## config.mk

```make
export PLATFORM = ihp-sg13g2
export DESIGN_NAME = kpn_fifo
export DESIGN_NICKNAME = d
export VERILOG_FILES = /design/src/rtl/kpn_pkg.sv /design/src/rtl/kpn_fifo_mem.sv /design/src/rtl/kpn_fifo.sv
export SDC_FILE = /design/constraint.sdc
export NUM_CORES = 1
export LEC_CHECK = 0
export ABC_AREA = 1
export BUFFER_PORTS_ARGS = -buffer_cell sg13g2_buf_2
export CAP_MARGIN = 40
export CORE_ASPECT_RATIO = 0.75
export CORE_MARGIN = 20
export CORE_UTILIZATION = 35
export CTS_CLUSTER_SIZE = 8
export DETAILED_ROUTE_END_ITERATION = 16
export SYNTH_ARGS = -nofsm -noshare
export SYNTH_HDL_FRONTEND = slang
export SYNTH_HIERARCHICAL = 1
export SYNTH_SLANG_ARGS = --single-unit
```

## constraint.sdc

```tcl
create_clock -name clock -period 1 [get_ports clock]
set_input_delay 0.25 -clock clock [delete_from_list [all_inputs] [get_ports clock]]
set_output_delay 0.25 -clock clock [all_outputs]
set_load 0.02 [all_outputs]
```

## src/rtl/kpn_pkg.sv

```systemverilog
// Shared KPN channel definitions: token width, default channel depth and a
// constant log2 helper used to size pointers.
package kpn_pkg;

    localparam int KPN_TOKEN_W    = 16;
    localparam int KPN_FIFO_DEPTH = 8;

    typedef logic [KPN_TOKEN_W-1:0] kpn_token_t;

    function automatic int kpn_clog2(input int n);
        int r;
        r = 0;
        while ((1 << r) < n) begin
            r = r + 1;
        end
        return r;
    endfunction

endpackage

```

## src/rtl/kpn_fifo_mem.sv

```systemverilog
// Token storage for the KPN FIFO: one synchronous write port and one
// asynchronous read port so the head token falls through without a request.
module kpn_fifo_mem
    import kpn_pkg::*;
#(
    parameter int WIDTH  = KPN_TOKEN_W,
    parameter int DEPTH  = KPN_FIFO_DEPTH,
    parameter int ADDR_W = kpn_clog2(KPN_FIFO_DEPTH)
) (
    input  logic              clock,
    input  logic              we,
    input  logic [ADDR_W-1:0] waddr,
    input  logic [WIDTH-1:0]  wdata,
    input  logic [ADDR_W-1:0] raddr,
    output logic [WIDTH-1:0]  rdata
);

    logic [WIDTH-1:0] mem [DEPTH];

    // Storage is never reset; contents are only meaningful behind the pointers.
    always_ff @(posedge clock) begin
        if (we) begin
            mem[waddr] <= wdata;
        end
    end

    assign rdata = mem[raddr];

endmodule

```

## src/rtl/kpn_fifo.sv

```systemverilog
// Bounded first-word-fall-through KPN channel with registered full/empty and
// sticky overflow/underflow flags for catching protocol misuse.
module kpn_fifo
    import kpn_pkg::*;
#(
    parameter  int WIDTH  = KPN_TOKEN_W,
    parameter  int DEPTH  = KPN_FIFO_DEPTH,
    localparam int ADDR_W = kpn_clog2(DEPTH)
) (
    input  logic              clock,
    input  logic              reset_n,
    input  logic              wr,
    input  logic [WIDTH-1:0]  data_in,
    output logic              full,
    input  logic              rd,
    output logic [WIDTH-1:0]  data_out,
    output logic              empty,
    output logic [ADDR_W:0]   count,
    output logic              overflow,
    output logic              underflow
);

    localparam logic [ADDR_W-1:0] PTR_ONE  = {{(ADDR_W-1){1'b0}}, 1'b1};
    localparam logic [ADDR_W:0]   CNT_ONE  = {{ADDR_W{1'b0}}, 1'b1};
    localparam logic [ADDR_W:0]   CNT_FULL = (ADDR_W+1)'(DEPTH);

    logic [ADDR_W-1:0] wr_ptr;
    logic [ADDR_W-1:0] rd_ptr;
    logic [ADDR_W:0]   count_nxt;
    logic              push;
    logic              pop;

    // Requests are qualified by the registered flags, so a rejected access
    // never touches pointers, count or memory.
    assign push = wr & ~full;
    assign pop  = rd & ~empty;

    always_comb begin
        count_nxt = count;
        if (push && !pop) begin
            count_nxt = count + CNT_ONE;
        end else if (pop && !push) begin
            count_nxt = count - CNT_ONE;
        end
    end

    always_ff @(posedge clock or negedge reset_n) begin
        if (!reset_n) begin
            wr_ptr    <= '0;
            rd_ptr    <= '0;
            count     <= '0;
            full      <= 1'b0;
            empty     <= 1'b1;
            overflow  <= 1'b0;
            underflow <= 1'b0;
        end else begin
            if (push) begin
                wr_ptr <= wr_ptr + PTR_ONE;
            end
            if (pop) begin
                rd_ptr <= rd_ptr + PTR_ONE;
            end
            count     <= count_nxt;
            full      <= (count_nxt == CNT_FULL);
            empty     <= (count_nxt == '0);
            overflow  <= overflow | (wr & full);
            underflow <= underflow | (rd & empty);
        end
    end

    kpn_fifo_mem #(
        .WIDTH  (WIDTH),
        .DEPTH  (DEPTH),
        .ADDR_W (ADDR_W)
    ) u_mem (
        .clock (clock),
        .we    (push),
        .waddr (wr_ptr),
        .wdata (data_in),
        .raddr (rd_ptr),
        .rdata (data_out)
    );

endmodule

```

## ihp-sg13g2_excerpts/config.mk

```make
# Some lines of ihp-sg13g2/config.mk
# A value set with ?= is a default, which the design's own settings replace.
export DONT_USE_CELLS += \
sg13g2_lgcp_1 \
sg13g2_sighold \
sg13g2_slgcp_1 \
sg13g2_dfrbp_2
export CORE_MARGIN ?= 17.5
export PLACE_DENSITY ?= 0.65
export MIN_ROUTING_LAYER    ?= Metal2
export MAX_ROUTING_LAYER    ?= Metal5
```

## ihp-sg13g2_excerpts/tech.lef

```lef
# Some lines of ihp-sg13g2/lef/sg13g2_tech.lef
LAYER Metal2
  TYPE ROUTING ;
  DIRECTION VERTICAL ;
  PITCH 0.48 ;
  WIDTH 0.20 ;
END Metal2
LAYER Metal3
  TYPE ROUTING ;
  DIRECTION HORIZONTAL ;
  PITCH 0.42 ;
  WIDTH 0.20 ;
END Metal3
LAYER Metal4
  TYPE ROUTING ;
  DIRECTION VERTICAL ;
  PITCH 0.48 ;
  WIDTH 0.20 ;
END Metal4
LAYER Metal5
  TYPE ROUTING ;
  DIRECTION HORIZONTAL ;
  PITCH 0.42 ;
  WIDTH 0.20 ;
END Metal5
# Some lines of ihp-sg13g2/lef/sg13g2_stdcell.lef
SITE CoreSite
  CLASS CORE ;
  SIZE 0.48 BY 3.78 ;
END CoreSite
```

## ihp-sg13g2_excerpts/setRC.tcl

```tcl
# Some lines of ihp-sg13g2/setRC.tcl
# kohm/um and pF/um, for estimates until the routed wires are extracted.
set_layer_rc -layer Metal2 -resistance 2.53519E-03 -capacitance 1.69121E-04
set_layer_rc -layer Metal3 -resistance 1.54329E-03 -capacitance 1.82832E-04
set_layer_rc -layer Metal4 -resistance 6.31424E-04 -capacitance 1.66454E-04
set_layer_rc -layer Metal5 -resistance 6.84051E-04 -capacitance 8.57431E-05
set_wire_rc -signal -resistance 2.07259E-03 -capacitance 1.73072E-04
set_wire_rc -clock -resistance 2.48603E-03 -capacitance 1.44812E-04
```

## ihp-sg13g2_excerpts/cells.lib

```liberty
/* Parts of the Liberty data used for synthesis and timing (excerpt, values as in the source). It
   holds, for a selection of cell families, the type with the most total area after synthesis (run
   1). It also covers part of the worst setup path after layout (run 1). Delay tables are given for
   some arcs of that path. Other cells, attributes and tables are omitted. */
/* ihp-sg13g2/lib/sg13g2_stdcell_typ_1p20V_25C.lib */
library (sg13g2_stdcell_typ_1p20V_25C) {
  delay_model : table_lookup;
  capacitive_load_unit (1,pf);
  leakage_power_unit : "1pW";
  time_unit : "1ns";
  voltage_unit : "1V";
  nom_temperature : 25;
  nom_voltage : 1.2;
  operating_conditions (sg13g2_stdcell_typ_1p20V_25C) {
    process : 1;
    temperature : 25;
    voltage : 1.2;
  }
  lu_table_template (TIMING_DELAY_7x7ds1) {
    variable_1 : input_net_transition;
    variable_2 : total_output_net_capacitance;
  }
  cell (sg13g2_buf_16) {
    area : 45.36;
    pin (X) {
      direction : "output";
      function : "A";
      timing () {
        related_pin : "A";
        timing_sense : positive_unate;
        timing_type : combinational;
        cell_rise (TIMING_DELAY_7x7ds1) {
          index_1 ("0.0186, 0.0966, 0.174, 0.3294, 0.6408, 1.263, 2.5074");
          index_2 ("0.001, 0.3744, 0.624, 1.0368, 1.728, 2.88, 4.8");
          values ( \
            "0.0559696, 0.129942, 0.174003, 0.246122, 0.366899, 0.567565, 0.901839", \
            "0.09361, 0.168776, 0.212744, 0.284899, 0.405533, 0.606663, 0.940961", \
            "0.118026, 0.195208, 0.238981, 0.311206, 0.431669, 0.632459, 0.966917", \
            "0.153532, 0.234971, 0.278392, 0.350112, 0.470125, 0.670778, 1.00496", \
            "0.20233, 0.294003, 0.336776, 0.408536, 0.527923, 0.72739, 1.06152", \
            "0.267844, 0.375442, 0.419163, 0.490642, 0.60992, 0.808407, 1.14129", \
            "0.357741, 0.487835, 0.534002, 0.609052, 0.728364, 0.926306, 1.25873" \
          );
        }
      }
    }
    pin (A) {
      direction : "input";
      capacitance : 0.0170499;
      rise_capacitance : 0.0173358;
      fall_capacitance : 0.016764;
    }
  }
  cell (sg13g2_dfrbpq_1) {
    area : 48.9888;
    cell_leakage_power : 510.516;
    pin (Q) {
      direction : "output";
      function : "IQ";
    }
    pin (CLK) {
      direction : "input";
      capacitance : 0.00276968;
      rise_capacitance : 0.00296935;
      fall_capacitance : 0.00253673;
    }
    pin (D) {
      direction : "input";
      capacitance : 0.00141962;
      rise_capacitance : 0.00140953;
      fall_capacitance : 0.00142972;
    }
    pin (RESET_B) {
      direction : "input";
      capacitance : 0.00508666;
      rise_capacitance : 0.00509659;
      fall_capacitance : 0.00507838;
    }
    ff (IQ,IQN) {
      clear : "RESET_B'";
      clocked_on : "CLK";
      next_state : "D";
    }
  }
  cell (sg13g2_dfrbpq_2) {
    area : 50.8032;
    pin (Q) {
      direction : "output";
      function : "IQ";
      timing () {
        related_pin : "CLK";
        timing_sense : non_unate;
        timing_type : rising_edge;
        cell_rise (TIMING_DELAY_7x7ds1) {
          index_1 ("0.0186, 0.0966, 0.174, 0.3294, 0.6408, 1.263, 2.5074");
          index_2 ("0.001, 0.0468, 0.078, 0.1296, 0.216, 0.36, 0.6");
          values ( \
            "0.167479, 0.239245, 0.282804, 0.354412, 0.474129, 0.673521, 1.006", \
            "0.205028, 0.276785, 0.320311, 0.392013, 0.511729, 0.711206, 1.04357", \
            "0.230715, 0.302456, 0.345941, 0.417511, 0.537241, 0.736556, 1.0695", \
            "0.269105, 0.340814, 0.384362, 0.455974, 0.575667, 0.774967, 1.10725", \
            "0.3243, 0.396061, 0.439583, 0.511148, 0.630938, 0.830225, 1.16242", \
            "0.400433, 0.47233, 0.515871, 0.587529, 0.707205, 0.906748, 1.23883", \
            "0.502744, 0.575123, 0.618683, 0.690349, 0.810033, 1.00941, 1.34157" \
          );
        }
      }
    }
    pin (CLK) {
      direction : "input";
      capacitance : 0.00277906;
      rise_capacitance : 0.00297907;
      fall_capacitance : 0.00254571;
    }
    pin (D) {
      direction : "input";
      capacitance : 0.00142328;
      rise_capacitance : 0.00141333;
      fall_capacitance : 0.00143324;
    }
    pin (RESET_B) {
      direction : "input";
      capacitance : 0.00513072;
      rise_capacitance : 0.00514108;
      fall_capacitance : 0.00512209;
    }
    ff (IQ,IQN) {
      clear : "RESET_B'";
      clocked_on : "CLK";
      next_state : "D";
    }
  }
  cell (sg13g2_inv_1) {
    area : 5.4432;
    cell_leakage_power : 63.0032;
    pin (Y) {
      direction : "output";
      function : "!(A)";
    }
    pin (A) {
      direction : "input";
      capacitance : 0.00286745;
      rise_capacitance : 0.0029192;
      fall_capacitance : 0.00281571;
    }
  }
  cell (sg13g2_nand2_1) {
    area : 7.2576;
    cell_leakage_power : 81.2456;
    pin (Y) {
      direction : "output";
      function : "!(A*B)";
    }
    pin (A) {
      direction : "input";
      capacitance : 0.00288593;
      rise_capacitance : 0.00292764;
      fall_capacitance : 0.00284422;
    }
    pin (B) {
      direction : "input";
      capacitance : 0.00297812;
      rise_capacitance : 0.00309603;
      fall_capacitance : 0.0028602;
    }
  }
  cell (sg13g2_nand2_2) {
    area : 10.8864;
    pin (Y) {
      direction : "output";
      function : "!(A*B)";
      timing () {
        related_pin : "B";
        timing_sense : negative_unate;
        timing_type : combinational;
        cell_fall (TIMING_DELAY_7x7ds1) {
          index_1 ("0.0186, 0.0966, 0.174, 0.3294, 0.6408, 1.263, 2.5074");
          index_2 ("0.001, 0.0468, 0.078, 0.1296, 0.216, 0.36, 0.6");
          values ( \
            "0.0335398, 0.133185, 0.199677, 0.309473, 0.493418, 0.799786, 1.31017", \
            "0.0573555, 0.170153, 0.237361, 0.347459, 0.53152, 0.838136, 1.34871", \
            "0.0707263, 0.201703, 0.271956, 0.383336, 0.567648, 0.874229, 1.38559", \
            "0.0874377, 0.253501, 0.332187, 0.450887, 0.638709, 0.946017, 1.45676", \
            "0.109149, 0.33448, 0.431088, 0.567201, 0.771483, 1.08904, 1.60204", \
            "0.141235, 0.454795, 0.580609, 0.752435, 0.993675, 1.34648, 1.8855", \
            "0.190172, 0.620193, 0.797667, 1.02807, 1.33693, 1.76615, 2.37824" \
          );
        }
      }
    }
    pin (A) {
      direction : "input";
      capacitance : 0.00559162;
      rise_capacitance : 0.00568422;
      fall_capacitance : 0.00549903;
    }
    pin (B) {
      direction : "input";
      capacitance : 0.00571313;
      rise_capacitance : 0.00595231;
      fall_capacitance : 0.00547395;
    }
  }
  cell (sg13g2_o21ai_1) {
    area : 9.072;
    cell_leakage_power : 126.64;
    pin (Y) {
      direction : "output";
      function : "!((A1+A2)*B1)";
    }
    pin (A1) {
      direction : "input";
      capacitance : 0.00337155;
      rise_capacitance : 0.00346418;
      fall_capacitance : 0.00327892;
    }
    pin (A2) {
      direction : "input";
      capacitance : 0.0033406;
      rise_capacitance : 0.00352754;
      fall_capacitance : 0.00315366;
    }
    pin (B1) {
      direction : "input";
      capacitance : 0.00320963;
      rise_capacitance : 0.00329962;
      fall_capacitance : 0.00311964;
    }
  }
}
```

Yosys cells after proc, flatten, opt, wreduce, memory -nomap -nowiden:

Memories as Yosys holds them, arrays and structs flattened.
Index checks and enable logic that the tools add are counted.
W data, S select, Z words.

* bits in registers: 14
* bits in writable memories: 128
* output and inout port bits: 24
* memories kept: 1

* $add $sub $neg: 4
* eq/ne operators: 1
* multiplexer cells: 4
* bitwise operators: 8
* reduce and logical (&&, ||, !) cells: 5

Memory list
* u_mem.mem: words 8, width 16, rd ports 1, clocked after Yosys merged registers in 0, write ports 1, line kpn_fifo_mem.sv:18 `logic [WIDTH-1:0] mem [DEPTH];`

Operator list (count)
* $mux W4: 2
* $add A3 B1 Y3 const B: 2
* $add A4 B1 Y4 const B: 1
* $and A1 B1 Y1: 4
* $eq A4 B4 Y1 const B: 1
* $logic_not A4 Y1: 1
* $sub A4 B1 Y4 const B: 1
* $logic_and A1 B1 Y1: 2
* $logic_not A1 Y1: 2
* $mux W1: 2
* $not A1 Y1: 2
* $or A1 B1 Y1: 2

Depth between registers and ports, before layout:

Gate-level depths: netlist (run 1).

* depth in word-level cells: 7
* mapped depth: 10

By module:

Netlist (run 1), hierarchy kept.

By module, submodules not included
* kpn_fifo_mem: times used 1, cells each 836, area an instance 12080.3 µm²
* kpn_fifo: times used 1, cells each 78, area an instance 1244.7 µm²

Worst setup path before layout (run 1):

No wires, ideal clock.

* path kind: register -> output
* from: reg rd_ptr[0]
* to: out data_out[1]
* arrival: 0.743 ns
* slack: 0.007 ns
* cell stages (with the launch flop): 9
* cells stage by stage: dfrbpq_1 > buf_4 > buf_8 > buf_4 > a21oi_1 > nand2_1 > nand2_1 > nand2_1 > nand2_1

* word-level cells in the longest chain between the ends: 1

Ends and longest elaborated chain
* start: declaration: line kpn_fifo.sv:28 `logic [ADDR_W-1:0] rd_ptr;`
* start signal: assignment: line kpn_fifo.sv:61 `rd_ptr <= rd_ptr + PTR_ONE;`
* $mem_v2 Z8 W16
* end: declaration: line kpn_fifo.sv:16 `output logic [WIDTH-1:0] data_out,`

Every way passes these cells.

Worst setup path in the final report (run 1):

* from: reg rd_ptr[2]
* to: out data_out[14]

Same word-level chain as after synthesis.

Use of the excerpt's cells after synthesis (run 1):

Instances and area
* dfrbpq_1: count 142, area of all instances 6956.4 µm²
* nand2_1: count 309, area of all instances 2242.6 µm²
* o21ai_1: count 112, area of all instances 1016.1 µm²
* inv_1: count 108, area of all instances 587.9 µm²
* nand2_2: count 11, area of all instances 119.8 µm²
* other types (18): count 232, area of all instances 2402.3 µm²
* total: count 914, area of all instances 13325.0 µm²

Slew, load and delay along the final worst setup path (run 1):

Loads are pin plus wire capacitance. Wire resistance can move a delay away from a plain table lookup.

* path kind: register -> output
* clock arrival at the launching flip-flop: 0.3676 ns

Arcs
* dfrbpq_2: timing arc CLK->Q, edges rise->rise, wire delay to the input 0.0000 ns, input slew 0.0254 ns, load 0.0279 pF, cell delay 0.2127 ns
* buf_16: timing arc A->X, edges rise->rise, wire delay to the input 0.0003 ns, input slew 0.0678 ns, load 0.1091 pF, cell delay 0.1007 ns
* buf_16: timing arc A->X, edges rise->rise, wire delay to the input 0.0001 ns, input slew 0.0412 ns, load 0.0502 pF, cell delay 0.0763 ns
* buf_2: timing arc A->X, edges rise->rise, wire delay to the input 0.0005 ns, input slew 0.0267 ns, load 0.0105 pF, cell delay 0.0746 ns
* nand2b_1: timing arc B->Y, edges rise->fall, wire delay to the input 0.0001 ns, input slew 0.0326 ns, load 0.0045 pF, cell delay 0.0572 ns
* nand2_1: timing arc B->Y, edges fall->rise, wire delay to the input 0.0000 ns, input slew 0.0408 ns, load 0.0077 pF, cell delay 0.0543 ns
* nand2_1: timing arc B->Y, edges rise->fall, wire delay to the input 0.0001 ns, input slew 0.0466 ns, load 0.0042 pF, cell delay 0.0576 ns
* nand2_1: timing arc A->Y, edges fall->rise, wire delay to the input 0.0000 ns, input slew 0.0390 ns, load 0.0081 pF, cell delay 0.0502 ns
* nand2_2: timing arc B->Y, edges rise->fall, wire delay to the input 0.0001 ns, input slew 0.0550 ns, load 0.0220 pF, cell delay 0.0928 ns
* buf_8: timing arc A->X, edges fall->fall, wire delay to the input 0.0008 ns, input slew 0.0772 ns, load 0.0226 pF, cell delay 0.0986 ns

* arrival: 1.2448 ns
* required time: 0.7500 ns
* slack: -0.4948 ns

==> results.cfg, run 1 <==
[outcome]
outcome = complete, but fails checks
violations = max-fanout violations, negative setup slack

[floorplanning]
rows = 43
dieWidth_um = 265
die_area_um2 = 55400
taps = 0
ios = 44
start_util = 0.364
core_um2 = 36600
dieHeight_um = 209

[clocking]
cts_root_buf = buf_8
clk_pin_slew_ns = 0.03
cts_tree = built
max-clock-path-buffers = 3
cts-htree-levels = 5
clock_sinks = 142
cts_buffers = 49
clkLatencyLatePin_ns = 0.37

[run]
maxCapViolations = 0

[worst_setup_path]
critPathKind = flip-flop to output port
cp_top_family = buffers and inverters
rr_worst_depth = 6
max_stage_delay_ns = 0.21
crit_arrival_ns = 1.24
endpoint_kind = output port
r2r_end = u_mem/mem[4][9]
crit_path_cell_trace = buf_16 > buf_16 > buf_2 > nand2b_1 > nand2_1 > nand2_1 > nand2_1 > nand2_2 > buf_8
worst-r2r-setup-slack_ns = -0.04
critPathSlowestCell = dfrbpq_2
r2r_start = full
cp_max_fo = 7
cp.depth = 9
startpoint = rd_ptr[2]
cp-start-kind = flip-flop
cp.required_ns = 0.75
crit_path_frequent_cell = nand2_1
crit_buf_inv = 4
crit_end = data_out[14]

[synth]
ys_ff_latch = 142
seq_area_frac_synth = 0.522
netlist_instances = 914
syn_area_per_cell_um2 = 14.6
ys_warn_count = 4
synth_area_um2 = 13300
synth.distinct_cells = 23

[pwr]
p_seq_frac = 0.385
p_sw_mw = 9.01
internal_power_mw = 22.7
power_mw = 31.8
switching_share = 0.284
p_per_area_nw_per_um2 = 1660
clock_power_share = 0.216
ir_drop_v = 0.0196
comb_power_share = 0.399
p_leak_nw = 1260

[drt]
viasPerCell = 5.05
vias = 6245
routed_wl_um = 26800
drt_iter0_drc = 223
ant_nets = 0
wl_per_cell_um = 21.7
drc = 0
firstDrtPassIters = 4

[global_routing]
grt-busiest-layer = Metal2
use_metal4 = 0
grtUsagemetal2 = 0.148
grt_max_degree = 17
track_usage = 0.0625
grt-ovfl-total = 0
metal3_usage = 0.105
grt_pass1_vias = 6333
grt_antenna_before_repair = 0
grt_pass1_wl_um = 40500

[finish]
fin_util = 0.524
fillers = 2024
antenna_cells = 0
syn2layout_area_growth_pct = 44.0
nets = 1244
drive_gt1_frac = 0.277

[place]
io_buffers = 43
dp_hpwl_um = 18800
gp_congestion = 0.462
pre_cts_slack_ns = -0.344

[timing]
drv_fanout = 1
hold_violations = 0
setup_viol_count_final = 66
min_period_ns = 1.49
clock_skew_ns = 0.00724
maxSlewHeadroom = 0.906
max_slew.worst_pin.slew_ns = 0.235
rsz0062_at_grt = true
final_max_slew_viol_count = 0
setup_slack_ns = -0.495
fmax_mhz = 669
post-route-period-util = 1.49

[worst_hold_path]
min_path_type = primary input to flip-flop
through the flow:
| stage | hold WS (ns) | instances | area [µm²] | TNS, ns |
|---|---|---|---|---|
| global placement | 0.274 | 1147 | 15600 | -13.61 |
| CTS | 0.0623 | 1221 | 18000 | -7.94 |
| detailed placement | 0.278 | 1148 | 15600 | -16.92 |
| floorplan | 0.265 | 1041 | 14200 | 0 |
| global route | 0.0706 | 1236 | 19200 | -13.97 |
| finish | 0.0897 | 1236 | 19200 | -7.83 |
per-layer routing:
layer / up-vias / routed length [µm] / share of wire
Metal5: - / 0 / 0
Metal4: 0 / 419 / 0.016
Metal3: 69 / 11900 / 0.44
Metal2: 2724 / 14500 / 0.54
Metal1: 3452 / - / -
power groups by stage:
stage	sequential [mW]	combinational, mW	clock [mW]
floorplan	11.9	5.91	0
global placement	12.1	9.18	0
detailed placement	12.1	9.36	0
CTS	12.1	11.2	6.92
global route	12.4	13.8	7.21
finish	12.2	12.7	6.86
placed cells by master (no fill, tap or decap), drive strengths merged, types with 20 or more instances in the layout:
cell type	count
o21ai	112
dfrbpq	142
nor2	42
nand3	38
inv	127
nand2b	33
a21oi	33
nor2b	20
tiehi	128
nand2	320
buf	230
synthesized netlist by cell type:
cell type	n	area, µm²
nor2_2	3	32.7
nand2_2	11	120
buf_1	1	7.26
buf_8	11	259
buf_4	27	392
inv_2	3	21.8
buf_2	10	90.7
inv_4	2	21.8
inv_1	108	588
xnor2_1	6	87.1
nor2_1	39	283
a21oi_1	33	299
xor2_1	2	29.0
nand2_1	309	2240
nor3_1	1	9.07
nor2b_2	3	38.1
o21ai_1	112	1020
tiehi	1	7.26
dfrbpq_1	142	6960
nand3_1	38	345
a21o_1	2	25.4
nand2b_1	33	299
nor2b_1	17	154
worst min path at each step:
stage | startpoint | end | slack (ns) | depth (start not counted)
2_1_floorplan | u_mem/mem[0][10] | u_mem/mem[0][10] | 0.27 | 2
3_3_place_gp | underflow | underflow | 0.27 | 1
3_5_place_dp | underflow | underflow | 0.28 | 1
4_1_cts | rd | underflow | 0.06 | 2
5_1_grt | rd | underflow | 0.07 | 2
6_report | rd | underflow | 0.09 | 2
repair_timing:
action                                  4_1_cts  5_1_grt
pin swaps                                    30       31
hold buffers                                  0        0
endpoints found under the setup margin       60      107
setup buffers                                11       15
resized for setup                            89      151
state kept, by name (all words and copies together), names as in the netlist:
signal,count
full,1
u_mem/mem,128
overflow,1
underflow,1
count,4
empty,1
rd_ptr,3
wr_ptr,3
cell families (layout without fill, tap and decap cells):
group,after synthesis,in the layout,share of synthesized area
AOI/OAI and AO/OA,147,147,0.101
xor gates and xnor gates,8,8,0.00871
buffers and inverters,162,357,0.104
and+or+nand+nor,454,454,0.264
other,1,128,0.000545
DFF,142,142,0.522
final cells by class:
cell class / instances / area (µm²) / share of cell area
clock buffer: 49 / 1500 / 0.0784
clock inverter: 14 / 76.2 / 0.00397
inverter: 113 / 664 / 0.0346
multi-input combinational: 609 / 5450 / 0.284
sequential: 142 / 6970 / 0.363
tie: 128 / 929 / 0.0484
timing repair buffer: 181 / 3600 / 0.187
(Power assumes the default switching activity.)
==> inputs of run 2 (changes only) <==
Settings changed: PLACE_DENSITY_LB_ADDON set to 0.2, SLEW_MARGIN set to 20.
==> run 2 against run 1 <==
The run still ends with max-fanout violations, negative setup slack unresolved. Core utilization increased by 1.2 points. Hold slack improved by 0.00064 ns. Final cell count increased by 0.24%. Register-to-register slack about the same. Setup slack improved by 0.023 ns. Clock-buffer cell count unchanged. Critical path type unchanged. Critical endpoint is now data_out[12]. Largest cell class unchanged. Largest power group unchanged.
==> results.cfg, run 2 (same netlist as run 1, synthesis figures left out) <==
[outcome]
outcome = complete, but fails checks
violations = max-fanout violations, negative setup slack

[worst_setup_path]
crit_buf_inv = 5
worst-r2r-setup-slack_ns = -0.04
cp-start-kind = flip-flop
r2r_start = full
crit_path_cell_trace = buf_8 > inv_16 > buf_16 > buf_8 > nand2_1 > nand3_1 > nand2_1 > nand2_1 > nand2_2 > buf_8
critPathKind = flip-flop to output port
critPathSlowestCell = dfrbpq_2
cp.required_ns = 0.75
r2r_end = u_mem/mem[7][4]
max_stage_delay_ns = 0.21
cp_top_family = buffers and inverters
cp.depth = 10
endpoint_kind = output port
rr_worst_depth = 9
cp_max_fo = 7
crit_arrival_ns = 1.22

[floorplanning]
core_um2 = 36600
taps = 0
ios = 44
start_util = 0.364
die_area_um2 = 55400
rows = 43
dieHeight_um = 209
dieWidth_um = 265

[worst_hold_path]
min_path_type = primary input to flip-flop
min_to = underflow
hold_start = rd
worstHoldPathCells = 2

[clocking]
max-clock-path-buffers = 3
cts-htree-levels = 5
clkLatencyLatePin_ns = 0.37
cts_root_buf = buf_8
cts-hold-fix-buffers = 0
clk_pin_slew_ns = 0.03
cts_buffers = 49
cts_tree = built
clock_sinks = 142

[drt]
wl_per_cell_um = 21.7
routed_wl_um = 26900
drc = 0
firstDrtPassIters = 5
drt_iter0_drc = 211
ant_nets = 0
viasPerCell = 5.03
vias = 6230

[timing]
fmax_mhz = 680
post-route-period-util = 1.47
min_period_ns = 1.47
drv_fanout = 1
maxSlewHeadroom = 0.900
final_max_slew_viol_count = 0
setup_viol_count_final = 50
max_slew.worst_pin.slew_ns = 0.251
clock_skew_ns = 0.00379
hold_violations = 0
setup_slack_ns = -0.471
rsz0062_at_grt = true

[finish]
design_area_um2 = 19600
drive_gt1_frac = 0.302
multiInputGateArea_um2 = 5530
seq_area_um2 = 6970
largest_reg_flops = 128
layout_commonest_cell = nand2_1
antenna_cells = 0
largestRegisters = u_mem/mem x128, count x4
fin_util = 0.536
syn2layout_area_growth_pct = 47.2
nets = 1247
fillers = 2029
final_cell_mix = 212 x nand2_1, 136 x dfrbpq_1, 128 x tiehi, 120 x inv_1, 112 x o21ai_1
regMostFlops = u_mem/mem

[place]
io_buffers = 43
dp_hpwl_um = 19400
place_area_um2 = 15600
gp_congestion = 0.459

[global_routing]
grt-ovfl-total = 0
grt_pass1_wl_um = 40900
grt_antenna_before_repair = 0
grt_pass1_vias = 6458
grt_max_degree = 17
track_usage = 0.0634

[run]
maxCapViolations = 0

[pwr]
p_leak_nw = 1240
ir_drop_v = 0.0589
p_per_area_nw_per_um2 = 1640
power_mw = 32.1
-- run 2: cell count changes in the layout (fill, tap and decap cells not counted), moves of 2 or more --
cell	before	now
buf_8	100	109
a21oi_1	15	17
buf_1	35	32
nor2_2	26	30
nor2_1	16	12
buf_4	12	5
a21oi_2	18	16
nand2_1	236	212
buf_2	40	38
buf_16	43	49
nand2_2	84	108
-- run 2: metrics by stage --
stage	TNS (ns)	instances	hold WS [ns]	setup slack [ns]
after floorplan	0	1041	0.265	0.00720
after global placement	-14.91	1153	0.275	-0.165
after detailed placement	-17.44	1153	0.276	-0.174
after CTS	-7.52	1222	0.0730	-0.499
after global routing	-15.99	1239	0.0736	-0.564
final	-7.55	1239	0.0903	-0.471
-- run 2: area by class of cell --
type	count	area share
clock buffer	49	0.0767
clock inverter	14	0.00389
inverter	113	0.0339
multi-input combinational	609	0.282
sequential	142	0.355
tie	128	0.0474
timing repair buffer	184	0.201
-- run 2: routing by layer --
metal   track usage  wire length, µm
Metal5            0                0
Metal2        0.141            14400
Metal4            0              201
Metal3        0.115            12300
-- run 2: repair_timing --
| action | CTS | global route |
|---|---|---|
| setup buffers | 7 | 17 |
| setup endpoints to repair | 32 | 141 |
| pin swaps | 30 | 37 |
| gates resized for setup | 101 | 187 |
-- run 2: how the worst max path moves through the flow --
stage / end / slack (ns) / from
after detailed placement: data_out[14] / -0.17 / rd_ptr[2]
after global placement: data_out[12] / -0.17 / rd_ptr[0]
final: data_out[12] / -0.47 / rd_ptr[2]
after floorplan: data_out[1] / 0.007 / rd_ptr[0]
after global routing: data_out[5] / -0.56 / rd_ptr[2]
after CTS: data_out[12] / -0.50 / rd_ptr[2]
-- run 2: power by group --
part	switching, mW	internal (mW)	total (mW)
Combinational	5.93	7.02	13.0
Clock	2.11	4.78	6.89
Sequential	1.05	11.2	12.3
==> inputs of run 3 (changes only) <==
Settings changed: PLACE_DENSITY_LB_ADDON 0.2 to 0.15.
Clock period 1 ns to 1.7 ns, I/O delays scaled along.
==> run 3 against run 2 <==
The flow finishes with violations (max-fanout violations). Combinational power decreased by 53%. Via count is 5.0% lower. Clock skew increased by 0.0021 ns. Clock power decreased by 41%. Sequential cell count is the same. Non-clock buffer count decreased by 47. Clock-buffer cell count did not move. Critical endpoint is now data_out[3]. Power is 46% lower. Global-route usage down 0.098 points. Final cell count decreased by 3.8%. First-iteration DRC count shrank 7.1%. Hold slack gained 0.17 ns. Highest routed layer unchanged.
==> results.cfg, run 3 (same netlist as run 1, synthesis figures left out) <==
[clocking]
cts_tree = built
max-clock-path-buffers = 3
cts_root_buf = buf_8
cts-htree-levels = 5
clock_sinks = 142
clk_pin_slew_ns = 0.03
cts_buffers = 49
clkLatencyLatePin_ns = 0.37

[pwr]
comb_power_share = 0.354
p_seq_frac = 0.413
ir_drop_v = 0.0164
power_mw = 17.3
p_leak_nw = 1320
p_per_area_nw_per_um2 = 1010
p_sw_mw = 4.95
internal_power_mw = 12.4
clock_power_share = 0.233
switching_share = 0.286

[worst_setup_path]
max_stage_delay_ns = 0.25
endpoint_kind = output port
critPathSlowestCell = dfrbpq_2
critPathKind = flip-flop to output port
crit_buf_inv = 4
cp_top_family = buffers and inverters
cp_max_fo = 7
crit_path_cell_trace = buf_8 > buf_16 > buf_16 > nor2_2 > nor2b_1 > nand2_1 > nand2_2 > nand2_2 > nand2_2 > buf_8
crit_arrival_ns = 1.27
cp-start-kind = flip-flop
crit_path_frequent_cell = nand2_2
cp.required_ns = 1.27

[finish]
syn2layout_area_growth_pct = 28.8
layout_commonest_cell = nand2_1
fillers = 2260
seq_area_um2 = 6960
drive_gt1_frac = 0.195
regMostFlops = u_mem/mem
final_cell_mix = 260 x nand2_1, 139 x dfrbpq_1, 128 x tiehi, 122 x inv_1, 112 x o21ai_1
multiInputGateArea_um2 = 5200
antenna_cells = 0
nets = 1200
largestRegisters = u_mem/mem x128, count x4
largest_reg_flops = 128

[outcome]
violations = max-fanout violations
outcome = complete, but fails checks

[timing]
min_period_ns = 1.70
setup_viol_count_final = 0
maxSlewHeadroom = 0.894
hold_violations = 0
setup_slack_ns = 0.00470
rsz0062_at_grt = true
max_slew.worst_pin.slew_ns = 0.267
post-route-period-util = 0.997
whs_ns = 0.263
fmax_mhz = 590
final_max_slew_viol_count = 0
drv_fanout = 1
clock_skew_ns = 0.00594
fin_setup_tns_ns = 0

[drt]
firstDrtPassIters = 4
viasPerCell = 4.96
vias = 5916
ant_nets = 0
drc = 0
wl_per_cell_um = 21.9
routed_wl_um = 26000
drt_iter0_drc = 196

[place]
io_buffers = 43
pre_cts_slack_ns = 0.157
dp_hpwl_um = 18800
gp_congestion = 0.453

[floorplanning]
dieHeight_um = 209
start_util = 0.364
ios = 44
die_area_um2 = 55400
dieWidth_um = 265
core_um2 = 36600
rows = 43
taps = 0

[run]
maxCapViolations = 0

[global_routing]
grt-ovfl-total = 0
grt_antenna_before_repair = 0
grt_pass1_vias = 6068
grt_max_degree = 17
track_usage = 0.0624
grt_pass1_wl_um = 39700

[worst_hold_path]
min_path_type = primary input to flip-flop
## run 3: layout make-up
type                       count  share of cell area
tie                          128              0.0541
clock buffer                  49              0.0877
multi-input combinational    609               0.303
clock inverter                14             0.00444
timing repair buffer         137               0.107
sequential                   142               0.406
inverter                     113              0.0374
## run 3: power by group through the flow
stage / combinational (mW) / clock (mW) / sequential, mW
floorplan: 3.47 / 0 / 7.02
global placement: 4.74 / 0 / 7.16
detailed placement: 4.77 / 0 / 7.16
CTS: 5.50 / 4.10 / 7.15
global route: 6.82 / 4.28 / 7.28
finish: 6.14 / 4.04 / 7.15
## run 3: timing repair
item	4_1_cts	5_1_grt
setup buffers	7	2
gates resized for setup	62	83
endpoints found under the setup margin	16	16
pin swaps	3	36
hold endpoints to repair	0	0
hold buffers	0	0
## run 3: final timing paths
path | end | cells after the start | start | slack [ns]
setup / recovery | data_out[3] | 10 | rd_ptr[2] | 0.005
hold / removal | underflow | 2 | rd | 0.26
setup reg to reg | u_mem/mem[1][3] | 7 | full | 0.48
hold reg to reg | overflow | 1 | overflow | 0.28
max in group asynchronous | rd_ptr[1] | 2 | reset_n | 1.12
min in group asynchronous | empty | 1 | reset_n | 0.31
## run 3: per-stage QoR
stage,area (µm²),util,cells
final,17200,0.469,1192
after global routing,17200,0.469,1192
after CTS,16700,0.455,1191
after detailed placement,14600,0.400,1121
after global placement,14600,0.400,1121
after floorplan,14200,-,1041
## run 3: per-layer routing
layer | share of wire | wire, µm | track usage
Metal5 | 0 | 0 | 0
Metal3 | 0.47 | 12200 | 0.112
Metal4 | 0.0086 | 225 | 0
Metal2 | 0.52 | 13600 | 0.140
## run 3: worst register-to-register path: cells and delay by family, from the launching register on
family | cells | stage delay [ns]
compound gates | 1 | 0.09
buf+inv | 3 | 0.36
flops | 1 | 0.20
simple gates | 3 | 0.44
